**src/rtl/tqvp_uart_tx_fifo.sv**
```systemverilog
// tqvp_uart_tx_fifo: UART transmitter with a transmit FIFO and a runtime frame
// format (5..PAYLOAD_BITS data bits, optional parity, one or two stop bits).
// Define UART_TX_PARITY_EN to build the parity stage; without it cfg_parity is
// ignored and frames never carry a parity bit.
module tqvp_uart_tx_fifo #(
  parameter int unsigned COUNT_REG_LEN = 13,
  parameter int unsigned PAYLOAD_BITS  = 8,
  parameter int unsigned FIFO_DEPTH    = 4
) (
  input  logic                          clk,
  input  logic                          reset,
  output logic                          uart_txd,
  input  logic                          tx_wr_en,
  input  logic [PAYLOAD_BITS-1:0]       tx_wr_data,
  output logic                          tx_full,
  output logic                          tx_empty,
  output logic [$clog2(FIFO_DEPTH):0]   tx_level,
  output logic                          uart_tx_busy,
  output logic                          tx_done,
  input  logic [COUNT_REG_LEN-1:0]      baud_divider,
  input  logic [3:0]                    cfg_data_bits,
  input  logic [1:0]                    cfg_parity,
  input  logic                          cfg_stop2
);

  localparam int unsigned AW = $clog2(FIFO_DEPTH);
  localparam int unsigned LW = AW + 1;

  typedef enum logic [2:0] {
    S_IDLE,
    S_START,
    S_DATA,
    S_PARITY,
    S_STOP1,
    S_STOP2
  } state_e;

  // FIFO storage and bookkeeping
  logic [PAYLOAD_BITS-1:0] mem_q [FIFO_DEPTH];
  logic [AW-1:0]           wptr_q, rptr_q;
  logic [LW-1:0]           level_q, level_d;
  logic                    push, pop;
  logic [PAYLOAD_BITS-1:0] head;

  // Frame engine state
  state_e                   state_q;
  logic [COUNT_REG_LEN-1:0] cnt_q, div_q;
  logic [PAYLOAD_BITS-1:0]  shift_q;
  logic [3:0]               nbits_q, bitcnt_q;
  logic                     par_en_q, par_bit_q, stop2_q;
  logic                     txd_q, done_q;
  logic                     next_bit;

  // Per-frame settings sampled at pop time
  logic [3:0]               cfg_nbits;
  logic                     par_en_new, par_bit_new;

  assign tx_full      = (level_q == LW'(FIFO_DEPTH));
  assign tx_empty     = (level_q == '0);
  assign tx_level     = level_q;
  assign uart_tx_busy = (state_q != S_IDLE);
  assign uart_txd     = txd_q;
  assign tx_done      = done_q;

  // Full/empty are taken from the pre-edge level, so a push into a full FIFO
  // is refused even if a pop happens in the same cycle.
  assign push     = tx_wr_en && !tx_full;
  assign pop      = (state_q == S_IDLE) && !tx_empty;
  assign head     = mem_q[rptr_q];
  assign next_bit = (cnt_q >= div_q);

  // Occupancy next-state
  always_comb begin
    level_d = level_q;
    if (push && !pop)      level_d = level_q + LW'(1);
    else if (pop && !push) level_d = level_q - LW'(1);
  end

  // Clamp the data-bit count and precompute the parity bit of the head entry
  always_comb begin
    cfg_nbits = cfg_data_bits;
    if (cfg_data_bits < 4'd5 || cfg_data_bits > 4'(PAYLOAD_BITS))
      cfg_nbits = 4'(PAYLOAD_BITS);
`ifdef UART_TX_PARITY_EN
    par_bit_new = (cfg_parity == 2'b10);
    for (int unsigned i = 0; i < PAYLOAD_BITS; i++) begin
      if (i < 32'(cfg_nbits)) par_bit_new = par_bit_new ^ head[i];
    end
    par_en_new = (cfg_parity == 2'b01) || (cfg_parity == 2'b10);
`else
    par_bit_new = 1'b0;
    par_en_new  = 1'b0;
`endif
  end

`ifndef UART_TX_PARITY_EN
  logic unused_cfg_parity;
  assign unused_cfg_parity = ^cfg_parity;
`endif

  // FIFO pointers, occupancy and storage writes
  always_ff @(posedge clk) begin
    if (reset) begin
      wptr_q  <= '0;
      rptr_q  <= '0;
      level_q <= '0;
    end else begin
      if (push) begin
        mem_q[wptr_q] <= tx_wr_data;
        wptr_q        <= wptr_q + AW'(1);
      end
      if (pop) rptr_q <= rptr_q + AW'(1);
      level_q <= level_d;
    end
  end

  // Frame FSM with bit timer; txd and done are registered from the state
  always_ff @(posedge clk) begin
    if (reset) begin
      state_q   <= S_IDLE;
      cnt_q     <= '0;
      div_q     <= '0;
      shift_q   <= '0;
      nbits_q   <= '0;
      bitcnt_q  <= '0;
      par_en_q  <= 1'b0;
      par_bit_q <= 1'b0;
      stop2_q   <= 1'b0;
      txd_q     <= 1'b1;
      done_q    <= 1'b0;
    end else begin
      done_q <= 1'b0;
      case (state_q)
        S_START:  txd_q <= 1'b0;
        S_DATA:   txd_q <= shift_q[0];
        S_PARITY: txd_q <= par_bit_q;
        default:  txd_q <= 1'b1;
      endcase

      if (state_q == S_IDLE) begin
        if (pop) begin
          shift_q   <= head;
          nbits_q   <= cfg_nbits;
          div_q     <= baud_divider;
          stop2_q   <= cfg_stop2;
          par_en_q  <= par_en_new;
          par_bit_q <= par_bit_new;
          bitcnt_q  <= '0;
          cnt_q     <= '0;
          state_q   <= S_START;
        end
      end else if (!next_bit) begin
        cnt_q <= cnt_q + COUNT_REG_LEN'(1);
      end else begin
        cnt_q <= '0;
        case (state_q)
          S_START: state_q <= S_DATA;
          S_DATA: begin
            shift_q <= {1'b0, shift_q[PAYLOAD_BITS-1:1]};
            if (bitcnt_q == nbits_q - 4'd1)
              state_q <= par_en_q ? S_PARITY : S_STOP1;
            else
              bitcnt_q <= bitcnt_q + 4'd1;
          end
          S_PARITY: state_q <= S_STOP1;
          S_STOP1: begin
            if (stop2_q) begin
              state_q <= S_STOP2;
            end else begin
              state_q <= S_IDLE;
              done_q  <= 1'b1;
            end
          end
          default: begin
            state_q <= S_IDLE;
            done_q  <= 1'b1;
          end
        endcase
      end
    end
  end

endmodule

```
**config.mk**
```make
export PLATFORM = ihp-sg13g2
export DESIGN_NAME = tqvp_uart_tx_fifo
export DESIGN_NICKNAME = d
export VERILOG_FILES = /design/src/rtl/tqvp_uart_tx_fifo.sv
export SDC_FILE = /design/constraint.sdc
export NUM_CORES = 1
export LEC_CHECK = 0
export ABC_AREA = 0
export BUFFER_PORTS_ARGS = -buffer_cell sg13g2_buf_2
export CORE_ASPECT_RATIO = 1.4
export CORE_UTILIZATION = 55
export CTS_BUF_LIST = sg13g2_buf_2
export DETAILED_ROUTE_END_ITERATION = 10
export PLACE_DENSITY = 0.76
export SYNTH_ARGS = -nofsm -noshare
export SYNTH_HDL_FRONTEND = slang
export SYNTH_SLANG_ARGS = --single-unit
```
**constraint.sdc**
```tcl
create_clock -name clk -period 1.5 [get_ports clk]
set_input_delay 0.3 -clock clk [delete_from_list [all_inputs] [get_ports clk]]
set_output_delay 0.3 -clock clk [all_outputs]
set_load 0.03 [all_outputs]
```
# [Yosys cells after proc, flatten, opt, wreduce, memory -nomap -nowiden]
# Memories as Yosys holds them, arrays and structs flattened. A register that Yosys moved wholly into a read port is not among the register bits.
# Cells that the tools add are included.
[word_totals] ff_bits=55 latchBits=0 mem_bits_rw=32 mem_bits_ro=0 input_bits=31 word_cells=84 memories=1
[op_classes] add_sub_neg=7 mul=0 div=0 n_lt_le_gt_ge=3 n_eq_ne=9 shift=0 mux=29 bitwise=1 reduce_logical=22
[memory_table] memory="mem_q" depth=4 word_bits=8 rd=1 rd_ports_with_merged_regs=1 wr=1 line="39" rtl="logic [PAYLOAD_BITS-1:0] mem_q [FIFO_DEPTH];"
[ops] operator="13-bit two-way mux" n=3
[ops] operator="8-bit two-way mux" n=4
[ops] operator="4-bit two-way mux" n=6
[ops] operator="3-bit two-way mux" n=7
[ops] operator="13-bit by 1-bit adder with 13-bit output, second input constant" n=1
[ops] operator="13-bit >= comparator" n=1
[ops] operator="3-bit one-hot mux with 4 select lines" n=1
[ops] operator="3-bit by 2-bit == test with 1-bit output, second input constant" n=2
[ops] operator="3-bit == test, second input constant" n=2
[ops] operator="3-bit logical NOT" n=2
[ops] operator="3-bit AND reduction" n=2
[ops] operator="2-bit nonzero test" n=3
[ops] operator="3-bit OR reduction" n=2
[ops] operator="2-bit by 1-bit adder with 2-bit output, second input constant" n=2
[ops] operator="4-bit by 1-bit adder with 4-bit output, second input constant" n=1
[ops] operator="4-bit == test" n=1
[ops] operator="4-bit greater-than comparator, second input constant" n=1
[ops] operator="1-bit logical AND" n=4
[ops] operator="1-bit logical NOT" n=4
[ops] operator="4-bit by 3-bit less-than comparator with 1-bit output, second input constant" n=1
[ops] operator="1-bit two-way mux" n=4
[ops] operator="2-bit two-way mux" n=2
[ops] operator="2-bit != test, second input constant" n=2
[ops] operator="1-bit one-hot mux with 2 select lines" n=2
[ops] operator="11 further kinds" n=11

# [Longest topological paths before layout]
# Gate-level depths: netlist of run 1.
[logic_depth] word_depth=7 depth_mapped=10 depth_no_buf=7

# [Worst setup path after synthesis of run 1]
# OpenSTA, ideal clock, no wires.
[synth_path] path_kind="reg-to-reg" start="reg level_q[0], in the netlist tx_level[0]" end="reg bitcnt_q[0]" setup_time_ps=126 t_arrival_ps=1414 required_ps=1374 setup_slack_ps=-40 stages_incl_launch_ff=8 n_path_buf=3 period_less_slack_ps=1540 path_cell_list="dfrbpq_1 -> buf_1 -> nor3_1 -> nand2b_1 -> buf_1 -> buf_1 -> nand3b_1 -> a21oi_1"
[synth_via] elab_chain_len=5
[synth_rtl] item="start: declaration" line="41" rtl="logic [LW-1:0] level_q, level_d;"
[synth_rtl] item="start signal: assignment" line="113" rtl="level_q <= level_d;"
[synth_rtl] item="3-bit logical NOT" line="59" rtl="assign tx_empty = (level_q == '0);"
[synth_rtl] item="net tx_empty" line="16" rtl="output logic tx_empty,"
[synth_rtl] item="1-bit logical NOT" line="68" rtl="assign pop = (state_q == S_IDLE) && !tx_empty;"
[synth_rtl] item="1-bit logical AND" line="68"
[synth_rtl] item="2-bit != test (no line)"
[synth_rtl] item="4-bit AND reduction (no line)"
[synth_rtl] item="end signal: assignment" line="163" rtl="bitcnt_q <= bitcnt_q + 4'd1;"
[synth_rtl] item="end: declaration" line="49" rtl="logic [3:0] nbits_q, bitcnt_q;"
# The timed path passes the listed nets, and every way through them passes these cells.
# A chain may end at the register's enable or synchronous reset.

# [Worst setup path after layout of run 1]
[layout_path] start="reg div_q[5]" end="reg state_q[0]"
[layout_via] elab_chain_len=3
[layout_rtl] item="start: declaration" line="47" rtl="logic [COUNT_REG_LEN-1:0] cnt_q, div_q;"
[layout_rtl] item="start signal: assignment" line="144" rtl="div_q <= baud_divider;"
[layout_rtl] item="13-bit >= comparator" line="70" rtl="assign next_bit = (cnt_q >= div_q);"
[layout_rtl] item="2-bit nonzero test (no line)"
[layout_rtl] item="3-bit AND reduction (no line)"
[layout_rtl] item="end signal: assignment" line="161" rtl="state_q <= par_en_q ? S_PARITY : S_STOP1;"
[layout_rtl] item="end: declaration" line="46" rtl="state_e state_q;"
# Every way passes these cells.

==> results of run 1 <==
[final cells by class]
type	count	area, sq um	area share, %
sequential	89	4370	42.8
tie	89	646	6.32
inverter	21	116	1.14
multi-input combinational	335	3880	37.9
clock buffer	17	154	1.51
timing repair buffer	108	1020	9.96
clock inverter	7	38.1	0.373
[metrics by stage]
step	area, sq um	utilization, %
2_1_floorplan	9350	-
3_3_place_gp	9810	62.7
3_5_place_dp	9810	62.7
4_1_cts	10000	64.2
5_1_grt	10200	65.4
6_report	10200	65.4
[layout by cell type, fill, tap and decap left out, drive strengths merged]
cell and count:
a21oi 48, mux2 38, and4 4, a22oi 4
dfrbpq 89, or2 6, nand3 16, nor2b 11
a221oi 6, xor2 6, nand2 51, and2 8
buf 125, mux4 8, nand4 15, nor2 24
a21o 12, or3 7, or4 10, nor3 7
nor4 2, and3 7, o21ai 21, nand3b 4
nand2b 13, inv 28, tiehi 89, xnor2 7
[flip-flops by register name, summed over array words and instances (netlist names), 2 cells and up, named ones only]
register / flops
div_q: 13
tx_level: 3
cnt_q: 13
rptr_q: 2
wptr_q: 2
mem_q: 32
state_q: 3
nbits_q: 4
bitcnt_q: 4
shift_q: 8
[power groups by stage]
stage / Sequential, mW / Clock, mW / Combinational, mW
floorplan: 4.20 / 0 / 1.71
global placement: 4.26 / 0 / 2.26
detailed placement: 4.28 / 0 / 2.31
CTS: 4.21 / 0.773 / 2.36
global route: 4.25 / 0.872 / 2.87
finish: 4.21 / 0.754 / 2.62
[per-layer routing]
metal   wire (um)  GRT usage [%]
Metal5         33              0
Metal3       5160           10.4
Metal4        695          0.141
Metal2       9050           23.9
[final timing paths]
check                             to             startpoint  slack, ps  cells after the start
max          state_q[0]$_SDFFE_PP0P_  div_q[5]$_SDFFE_PP0P_         -1                      9
min            div_q[8]$_SDFFE_PP0P_        baud_divider[8]        100                      3
max reg2reg  state_q[0]$_SDFFE_PP0P_  div_q[5]$_SDFFE_PP0P_         -1                      9
min reg2reg    div_q[7]$_SDFFE_PP0P_  div_q[7]$_SDFFE_PP0P_        320                      2
[critical path: cells and delay by family (launching register included)]
| kind | cells | cell delay (ps) |
|---|---|---|
| compound gates | 3 | 360 |
| buf+inv | 2 | 300 |
| simple gates | 3 | 330 |
| flops | 1 | 210 |
| mux | 1 | 180 |
[timing repair]
action,4_1_cts,5_1_grt
hold buffers,0,0
setup buffers,4,12
gates resized for setup,3,22
hold endpoints to repair,0,0
pin swaps,2,14
endpoints found under the setup margin,17,54
[cells by family (layout without fill, tap and decap cells)]
kind of cell | count (synthesis) | count (layout) | synth area share, %
compound gates | 91 | 91 | 10.5
xor+xnor | 13 | 13 | 2.17
buf+inv | 58 | 153 | 5.73
flops | 89 | 89 | 50.1
mux | 46 | 46 | 11.4
other cells | 1 | 89 | 0.0834
simple gates | 185 | 185 | 20.0
==> reports/metrics.yaml, run 1 <==
routing:
  routedWlPerCell_um: 22.4
  vias: 3893
  ant_nets: 0
  routed_wl_um: 14900
  drc_errors: 0
  drt-pass1-iter-count: 4
  drtIter0Drc: 301
  viasPerCell: 5.85
floorplan:
  start_util_pct: 55.7
  io_pins: 39
  dieArea_sq_um: 26000
  tap_cells: 0
  die_w_um: 141
  die_h_um: 184
  core_area_sq_um: 15600
  num_rows: 39
layout:
  syn2layout_area_growth_pct: 17.4
  layoutNonFillerInstCount: 666
  nFillCells: 781
  layout.nets: 692
  diodes: 0
  drive_gt1_share_pct: 14.7
cts:
  cts_buffer_depth: 2
  clockRootBuffer: "buf_2"
  tritoncts: "done"
  cts.clk_slew.worst_paths_ps: 80
  clk_latency_ps: 370
  cts_buffers: 17
  h-tree-depth: 4
  numClockSinks: 89
grt:
  grt_max_degree: 17
  grt_pass1_vias: 3828
  grtUsageTotal_pct: 8.22
  grt_pass1_wl_um: 24300
  gr-total-overflow: 0
  antenna_found_initial: 0
timing:
  min_period_over_period_pct: 100
  final-max-slew-violation-count: 0
  drv_fanout: 1
  slew-limit-headroom_pct: 89.3
  finClkSkew_ps: 12.9
  fin_ws_ps: -1.31
  max_freq_mhz: 666
  tns_ps: -1.31
  setup_viol_count_final: 1
  finalCriticalPeriod_ps: 1500
  rsz0062_at_grt: "yes"
  worst_pin_slew_ps: 268
  hold_violations: 0
  fin_hold_ws_ps: 98.2
critical_path:
  crit_chain: "nand2b_1, and4_1, o21ai_1, nand4_1, buf_2, a221oi_1, buf_4, mux2_1, a21oi_2"
  required_ps: 1740
  max_stage_delay_ps: 210
  cp_max_fo: 8
  arrival_ps: 1740
  setup.worst_path.start_class: "flip-flop"
  slowest_stage: "dfrbpq_2"
  end_kind: "flip-flop"
  crit_type: "flip-flop to flip-flop"
pwr:
  power_frac_comb_pct: 34.6
  pwr_density_cell_nw_per_um2: 743
  seq_power_share_pct: 55.5
  ir_drop_mv: 6.55
  p_int_mw: 5.56
  power_mw: 7.59
  clockPowerShare_pct: 9.9
  power_switching_mw: 2.03
  p_leak_nw: 386
  switching_share_pct: 26.7
placed_design:
  portBuffers: 36
  placed_cells: 627
  dp_slack_ps: -20.6
  gp_congestion: 0.458
  dpl.hpwl_um: 11300
logic_synthesis:
  syn_inst: 483
  synth.most_common_cell: "dfrbpq_1"
  ys_top_cells_by_count: "89 x dfrbpq_1, 50 x nand2_1, 47 x a21oi_1"
  avgSynthCellArea_sq_um: 18.0
  synth_top_area_share_pct: 50.1
  yosysSeqAreaShare_pct: 50.1
  synth.cell_area_sq_um: 8710
  synth_area_leaders: "dfrbpq_1 50%, mux2_1 7.9%, a21oi_1 4.9%, nand2_1 4.2%, mux4_1 3.5%"
  ys.flop_type: "dfrbpq_1"
  ys_ff_latch: 89
  yosys_warnings: 1
  yosysTopAreaCell: "dfrbpq_1"
  synth_cell_types: 37
status:
  status: "finished with violations"
  violations: "max-fanout violations, negative setup slack"
hold_path:
  holdCritPathClass: "primary input to flip-flop"
flow_run:
  drv_cap: 0
Note: power is estimated with default switching activity, not from simulation.
==> run 2, diff against run 1 <==
--- a/config.mk
+++ b/config.mk
@@ -12,6 +12,7 @@
 export CTS_BUF_LIST = sg13g2_buf_2
 export DETAILED_ROUTE_END_ITERATION = 10
 export PLACE_DENSITY = 0.76
+export SETUP_SLACK_MARGIN = 0.02
 export SYNTH_ARGS = -nofsm -noshare
 export SYNTH_HDL_FRONTEND = slang
 export SYNTH_SLANG_ARGS = --single-unit
==> constraint.sdc (replaced) <==
create_clock -name clk -period 1.66 [get_ports clk]
set_input_delay 0.332 -clock clk [delete_from_list [all_inputs] [get_ports clk]]
set_output_delay 0.332 -clock clk [all_outputs]
set_load 0.03 [all_outputs]
==> reports/metrics.yaml, run 2 (synthesis gave the netlist of run 1 again) <==
timing:
  min_period_over_period_pct: 93.2  # was 100%
  fin_hold_ws_ps: 151  # was 98.2 ps
  max_freq_mhz: 646  # was 666 MHz
  finClkSkew_ps: 14.7  # was 12.9 ps
  finalCriticalPeriod_ps: 1550  # was 1500 ps
  final-max-slew-violation-count: 0  # unchanged
  rsz0062_at_grt: "no"  # was yes
  worst_pin_slew_ps: 413  # was 268 ps
  tns_ps: 0  # was -1.31 ps
  hold_violations: 0  # unchanged
  drv_fanout: 1  # unchanged
  slew-limit-headroom_pct: 83.5  # was 89.3%
  setup_viol_count_final: 0  # was 1
layout:
  drive_gt1_share_pct: 11.5  # was 14.7%
  layout.nets: 672  # was 692
  diodes: 0  # unchanged
  most-common-layout-cells: "89 x tiehi, 85 x dfrbpq_1, 59 x buf_2"  # was 89 x tiehi, 83 x dfrbpq_1, 67 x buf_2
  largest_reg_flops: 32  # unchanged
  design_area_sq_um: 9920  # was 10,200 sq um
  top_regs: "mem_q (32), cnt_q (13), div_q (13)"  # unchanged
  layout_commonest_cell: "tiehi"  # unchanged
  regMostFlops: "mem_q"  # unchanged
  syn2layout_area_growth_pct: 13.9  # was 17.4%
critical_path:
  end_kind: "flip-flop"  # unchanged
  required_ps: 1880  # was 1740 ps
  cp_max_fo: 7  # was 8
  rr_worst_depth: 8  # was 9
  reg2reg_from: "div_q[6]$_SDFFE_PP0P_"  # was div_q[5]$_SDFFE_PP0P_
  cp-startpoint: "div_q[6]$_SDFFE_PP0P_"  # was div_q[5]$_SDFFE_PP0P_
  crit_type: "flip-flop to flip-flop"  # unchanged
  arrival_ps: 1770  # was 1740 ps
  setup.worst_path.start_class: "flip-flop"  # unchanged
floorplan:
  die_h_um: 184  # unchanged
  num_rows: 39  # unchanged
  tap_cells: 0  # unchanged
  io_pins: 39  # unchanged
  die_w_um: 141  # unchanged
  core_area_sq_um: 15600  # unchanged
  dieArea_sq_um: 26000  # unchanged
  start_util_pct: 55.7  # unchanged
status:
  violations: "max-fanout violations"  # was max-fanout violations, negative setup slack
  status: "finished with violations"  # unchanged
grt:
  grt_pass1_wl_um: 23700  # was 24,300 um
  gr-total-overflow: 0  # unchanged
  grt_max_degree: 17  # unchanged
  grt_pass1_vias: 3639  # was 3,828
  antenna_found_initial: 0  # unchanged
  grtUsageTotal_pct: 8.03  # was 8.22%
cts:
  clk_latency_ps: 340  # was 370 ps
  clockRootBuffer: "buf_2"  # unchanged
  numClockSinks: 89  # unchanged
  cts_buffer_depth: 2  # unchanged
  tritoncts: "done"  # unchanged
  cts_buffers: 17  # unchanged
  h-tree-depth: 4  # unchanged
  cts.clk_slew.worst_paths_ps: 80  # about the same
pwr:
  power_mw: 6.55  # was 7.59 mW
  power_switching_mw: 1.78  # was 2.03 mW
  p_leak_nw: 400  # was 386 nW
  p_int_mw: 4.77  # was 5.56 mW
  pwr_density_cell_nw_per_um2: 660  # was 743 nW/um^2
  ir_drop_mv: 6.34  # was 6.55 mV
  seq_power_share_pct: 58.5  # was 55.5%
  switching_share_pct: 27.1  # was 26.7%
  power_frac_comb_pct: 31.2  # was 34.6%
  clockPowerShare_pct: 10.3  # was 9.9%
placed_design:
  gp_congestion: 0.455  # was 0.458
  portBuffers: 36  # unchanged
  placed_area_sq_um: 9660  # was 9810 sq um
  dpl.hpwl_um: 11500  # was 11,300 um
flow_run:
  drv_cap: 0  # unchanged
routing:
  routed_wl_um: 14800  # was 14,900 um
  drt-pass1-iter-count: 4  # unchanged
  vias: 3768  # was 3,893
  routedWlPerCell_um: 22.8  # was 22.4 um
  drtIter0Drc: 175  # was 301
  drc_errors: 0  # unchanged
  viasPerCell: 5.83  # was 5.85
  ant_nets: 0  # unchanged
hold_path:
  holdCritPathClass: "primary input to flip-flop"  # unchanged
  min-delay-start: "baud_divider[11]"  # was baud_divider[8]
  whs_path_depth: 3  # unchanged
==> run 2: timing repair <==
action,4_1_cts,5_1_grt
setup buffers,0,5
hold buffers,0,0
gates resized for setup,0,10
setup endpoints to repair,0,16
==> run 2: power by group through the flow <==
stage               Sequential (mW)  Combinational (mW)  Clock [mW]
global placement               3.87                1.88           0
floorplan                      3.79                1.54           0
global route                   3.87                2.27       0.778
detailed placement             3.89                1.94           0
finish                         3.83                2.04       0.671
CTS                            3.83                1.96       0.699
==> run 2: stage by stage <==
| step | utilization, % | cells | setup slack (ps) |
|---|---|---|---|
| 2_1_floorplan | - | 571 | 120 |
| 3_3_place_gp | 61.8 | 617 | 137 |
| 3_5_place_dp | 61.8 | 617 | 64.9 |
| 4_1_cts | 63.0 | 641 | 37.4 |
| 5_1_grt | 63.4 | 646 | 4.94 |
| 6_report | 63.4 | 646 | 113 |
==> run 2: area by class of cell <==
class	count	area (sq um)
Clock buffer	17	154
Clock inverter	7	38.1
Fill cell	802	5720
Inverter	21	114
Multi-Input combinational cell	335	3840
Sequential cell	89	4370
Tie cell	89	646
Timing Repair Buffer	88	760
==> run 2: worst paths after layout <==
kind                              to  slack (ps)
max reg2reg  state_q[0]$_SDFFE_PP0P_         110
max          state_q[0]$_SDFFE_PP0P_         110
min reg2reg    div_q[1]$_SDFFE_PP0P_         320
min           div_q[11]$_SDFFE_PP0P_         150
==> run 2: worst max-delay path: stages, from the launching register on <==
cell	delay, ps
dfrbpq_2	210
nand2b_2	110
and4_1	100
o21ai_1	120
nand4_1	200
a221oi_1	250
buf_4	180
mux2_1	170
a21oi_1	80
==> run 2: per-layer routing <==
metal / routed length [um] / up-vias / GRT usage (%)
Metal1: - / 2003 / -
Metal5: 3 / - / 0
Metal4: 810 / 2 / 0.123
Metal3: 5000 / 123 / 9.79
Metal2: 8950 / 1640 / 23.8
==> run 3, diff against run 2 <==
--- a/config.mk
+++ b/config.mk
@@ -11,7 +11,7 @@
 export CORE_UTILIZATION = 55
 export CTS_BUF_LIST = sg13g2_buf_2
 export DETAILED_ROUTE_END_ITERATION = 10
-export PLACE_DENSITY = 0.76
+export PLACE_DENSITY_LB_ADDON = 0.25
 export SETUP_SLACK_MARGIN = 0.02
 export SYNTH_ARGS = -nofsm -noshare
 export SYNTH_HDL_FRONTEND = slang
==> reports/metrics.yaml, run 3 (synthesis gave the netlist of run 1 again) <==
cts:
  cts_buffers: 17  # unchanged
  cts.clk_slew.worst_paths_ps: 80  # about the same
  clk_latency_ps: 350  # was 340 ps
  clockRootBuffer: "buf_2"  # unchanged
  numClockSinks: 89  # unchanged
  tritoncts: "done"  # unchanged
  cts_hold_buf: 0  # unchanged
  cts_buffer_depth: 2  # unchanged
  h-tree-depth: 4  # unchanged
pwr:
  p_int_mw: 4.78  # was 4.77 mW
  power_mw: 6.53  # was 6.55 mW
  power_frac_comb_pct: 31.1  # was 31.2%
  pwr_density_cell_nw_per_um2: 659  # was 660 nW/um^2
  clockPowerShare_pct: 10.3  # about the same
  p_leak_nw: 397  # was 400 nW
  power_switching_mw: 1.75  # was 1.78 mW
  ir_drop_mv: 6.17  # was 6.34 mV
  seq_power_share_pct: 58.6  # was 58.5%
  switching_share_pct: 26.9  # was 27.1%
floorplan:
  core_area_sq_um: 15600  # unchanged
  start_util_pct: 55.7  # unchanged
  tap_cells: 0  # unchanged
  die_w_um: 141  # unchanged
  io_pins: 39  # unchanged
  num_rows: 39  # unchanged
  dieArea_sq_um: 26000  # unchanged
  die_h_um: 184  # unchanged
layout:
  syn2layout_area_growth_pct: 13.9  # about the same
  drive_gt1_share_pct: 11.2  # was 11.5%
  largest_reg_flops: 32  # unchanged
  regArea_sq_um: 4360  # was 4370 sq um
  diodes: 0  # unchanged
  regMostFlops: "mem_q"  # unchanged
  multiInputGateArea_sq_um: 3840  # about the same
  top_regs: "mem_q (32), cnt_q (13), div_q (13)"  # unchanged
  most-common-layout-cells: "89 x dfrbpq_1, 89 x tiehi, 61 x buf_2"  # was 89 x tiehi, 85 x dfrbpq_1, 59 x buf_2
  layoutNonFillerInstCount: 645  # was 646
  post-route-util_pct: 63.4  # about the same
  nFillCells: 819  # was 802
  design_area_sq_um: 9910  # was 9920 sq um
  layout.nets: 671  # was 672
grt:
  antenna_found_initial: 0  # unchanged
  grt_pass1_wl_um: 23700  # about the same
  grt_pass1_vias: 3675  # was 3,639
  gr-total-overflow: 0  # unchanged
  grtUsageTotal_pct: 8.06  # was 8.03%
  grt_max_degree: 17  # unchanged
placed_design:
  portBuffers: 36  # unchanged
  dpl.hpwl_um: 11400  # was 11,500 um
  gp_congestion: 0.471  # was 0.455
  placed_cells: 612  # was 617
  placed_area_sq_um: 9650  # was 9660 sq um
critical_path:
  end_kind: "flip-flop"  # unchanged
  required_ps: 1870  # was 1880 ps
  reg2reg_from: "div_q[11]$_SDFFE_PP0P_"  # was div_q[6]$_SDFFE_PP0P_
  cp_max_fo: 7  # unchanged
  arrival_ps: 1800  # was 1770 ps
  rr_worst_depth: 9  # was 8
  r2r-end: "bitcnt_q[1]$_SDFFE_PP0P_"  # was state_q[0]$_SDFFE_PP0P_
  crit_type: "flip-flop to flip-flop"  # unchanged
  setup.worst_path.start_class: "flip-flop"  # unchanged
  reg2reg_slack_ps: 70  # was 110 ps
timing:
  slew-limit-headroom_pct: 83.1  # was 83.5%
  final-max-slew-violation-count: 0  # unchanged
  min_period_over_period_pct: 95.5  # was 93.2%
  fin_hold_ws_ps: 147  # was 151 ps
  worst_pin_slew_ps: 423  # was 413 ps
  drv_fanout: 1  # unchanged
  max_freq_mhz: 631  # was 646 MHz
  finClkSkew_ps: 9.17  # was 14.7 ps
  hold_violations: 0  # unchanged
  finalCriticalPeriod_ps: 1590  # was 1550 ps
  setup_viol_count_final: 0  # unchanged
routing:
  wl_metal3_um: 4860  # was 5000 um
  drtIter0Drc: 251  # was 175
  drc_errors: 0  # unchanged
  drt-pass1-iter-count: 4  # unchanged
  metal2_length_um: 9130  # was 8950 um
  wl_metal4_um: 754  # was 810 um
  ant_nets: 0  # unchanged
  top_layer_used: "Metal4"  # was Metal5
  routed_wl_um: 14700  # was 14,800 um
  viasPerCell: 5.81  # was 5.83
  vias: 3748  # was 3,768
  routedWlPerCell_um: 22.9  # was 22.8 um
status:
  violations: "max-fanout violations"  # unchanged
  status: "finished with violations"  # unchanged
flow_run:
  drv_cap: 0  # unchanged
hold_path:
  min-delay-start: "baud_divider[6]"  # was baud_divider[11]
  whs_path_depth: 3  # unchanged
  hold_path_end: "div_q[6]$_SDFFE_PP0P_"  # was div_q[11]$_SDFFE_PP0P_
  holdCritPathClass: "primary input to flip-flop"  # unchanged
==> run 3: changes by cell type in the layout (fill, tap and decap cells not counted) <==
cell,previous run,this run
and2_1,8,7
and2_2,0,1
buf_1,41,39
buf_2,59,61
buf_4,4,2
buf_8,1,2
dfrbpq_1,85,89
dfrbpq_2,4,0
==> run 3: worst max-delay path: stages, from the launching register on <==
cell	delay, ps
dfrbpq_1	220
nand2b_1	90
o21ai_1	60
a221oi_1	300
and2_2	210
a221oi_1	80
buf_2	140
buf_1	110
or2_1	120
a221oi_1	130
==> run 3: worst max path at each step <==
stage | from | endpoint
CTS | cnt_q[5]$_SDFFE_PP0P_ | cnt_q[10]$_SDFFE_PP0P_
global route | div_q[11]$_SDFFE_PP0P_ | bitcnt_q[1]$_SDFFE_PP0P_
finish | div_q[11]$_SDFFE_PP0P_ | bitcnt_q[1]$_SDFFE_PP0P_
global placement | div_q[6]$_SDFFE_PP0P_ | shift_q[3]$_SDFFE_PP0P_
floorplan | tx_level[0]$_SDFFE_PP0P_ | bitcnt_q[0]$_SDFFE_PP0P_
detailed placement | cnt_q[5]$_SDFFE_PP0P_ | cnt_q[10]$_SDFFE_PP0P_
==> run 3: area by class of cell <==
type | count | area share [%]
Inverter | 21 | 1.15
Multi-Input combinational cell | 335 | 38.8
Tie cell | 89 | 6.52
Sequential cell | 89 | 44.0
Clock inverter | 7 | 0.384
Clock buffer | 17 | 1.56
Timing Repair Buffer | 87 | 7.65
==> run 3: power by group through the flow <==
stage | Clock [mW] | Combinational, mW | Sequential (mW)
floorplan | 0 | 1.54 | 3.79
global placement | 0 | 1.91 | 3.87
detailed placement | 0 | 1.95 | 3.90
CTS | 0.692 | 1.96 | 3.83
global route | 0.773 | 2.23 | 3.87
finish | 0.672 | 2.03 | 3.83
==> run 3: repair_timing <==
action / 4_1_cts / 5_1_grt
setup buffers: 0 / 9
endpoints found under the setup margin: 0 / 16
resized for setup: 0 / 4
==> run 3: routing by layer <==
metal	up-vias	GRT usage (%)
Metal5	-	0
Metal4	0	0
Metal3	125	9.51
Metal2	1624	24.4
Metal1	1999	-
==> run 3: stage by stage <==
stage | setup WS, ps | setup TNS (ps)
final | 74.4 | 0
after global routing | -17.9 | -29.0
after CTS | 34.1 | 0
after detailed placement | 69.2 | 0
after global placement | 131 | 0
after floorplan | 120 | 0
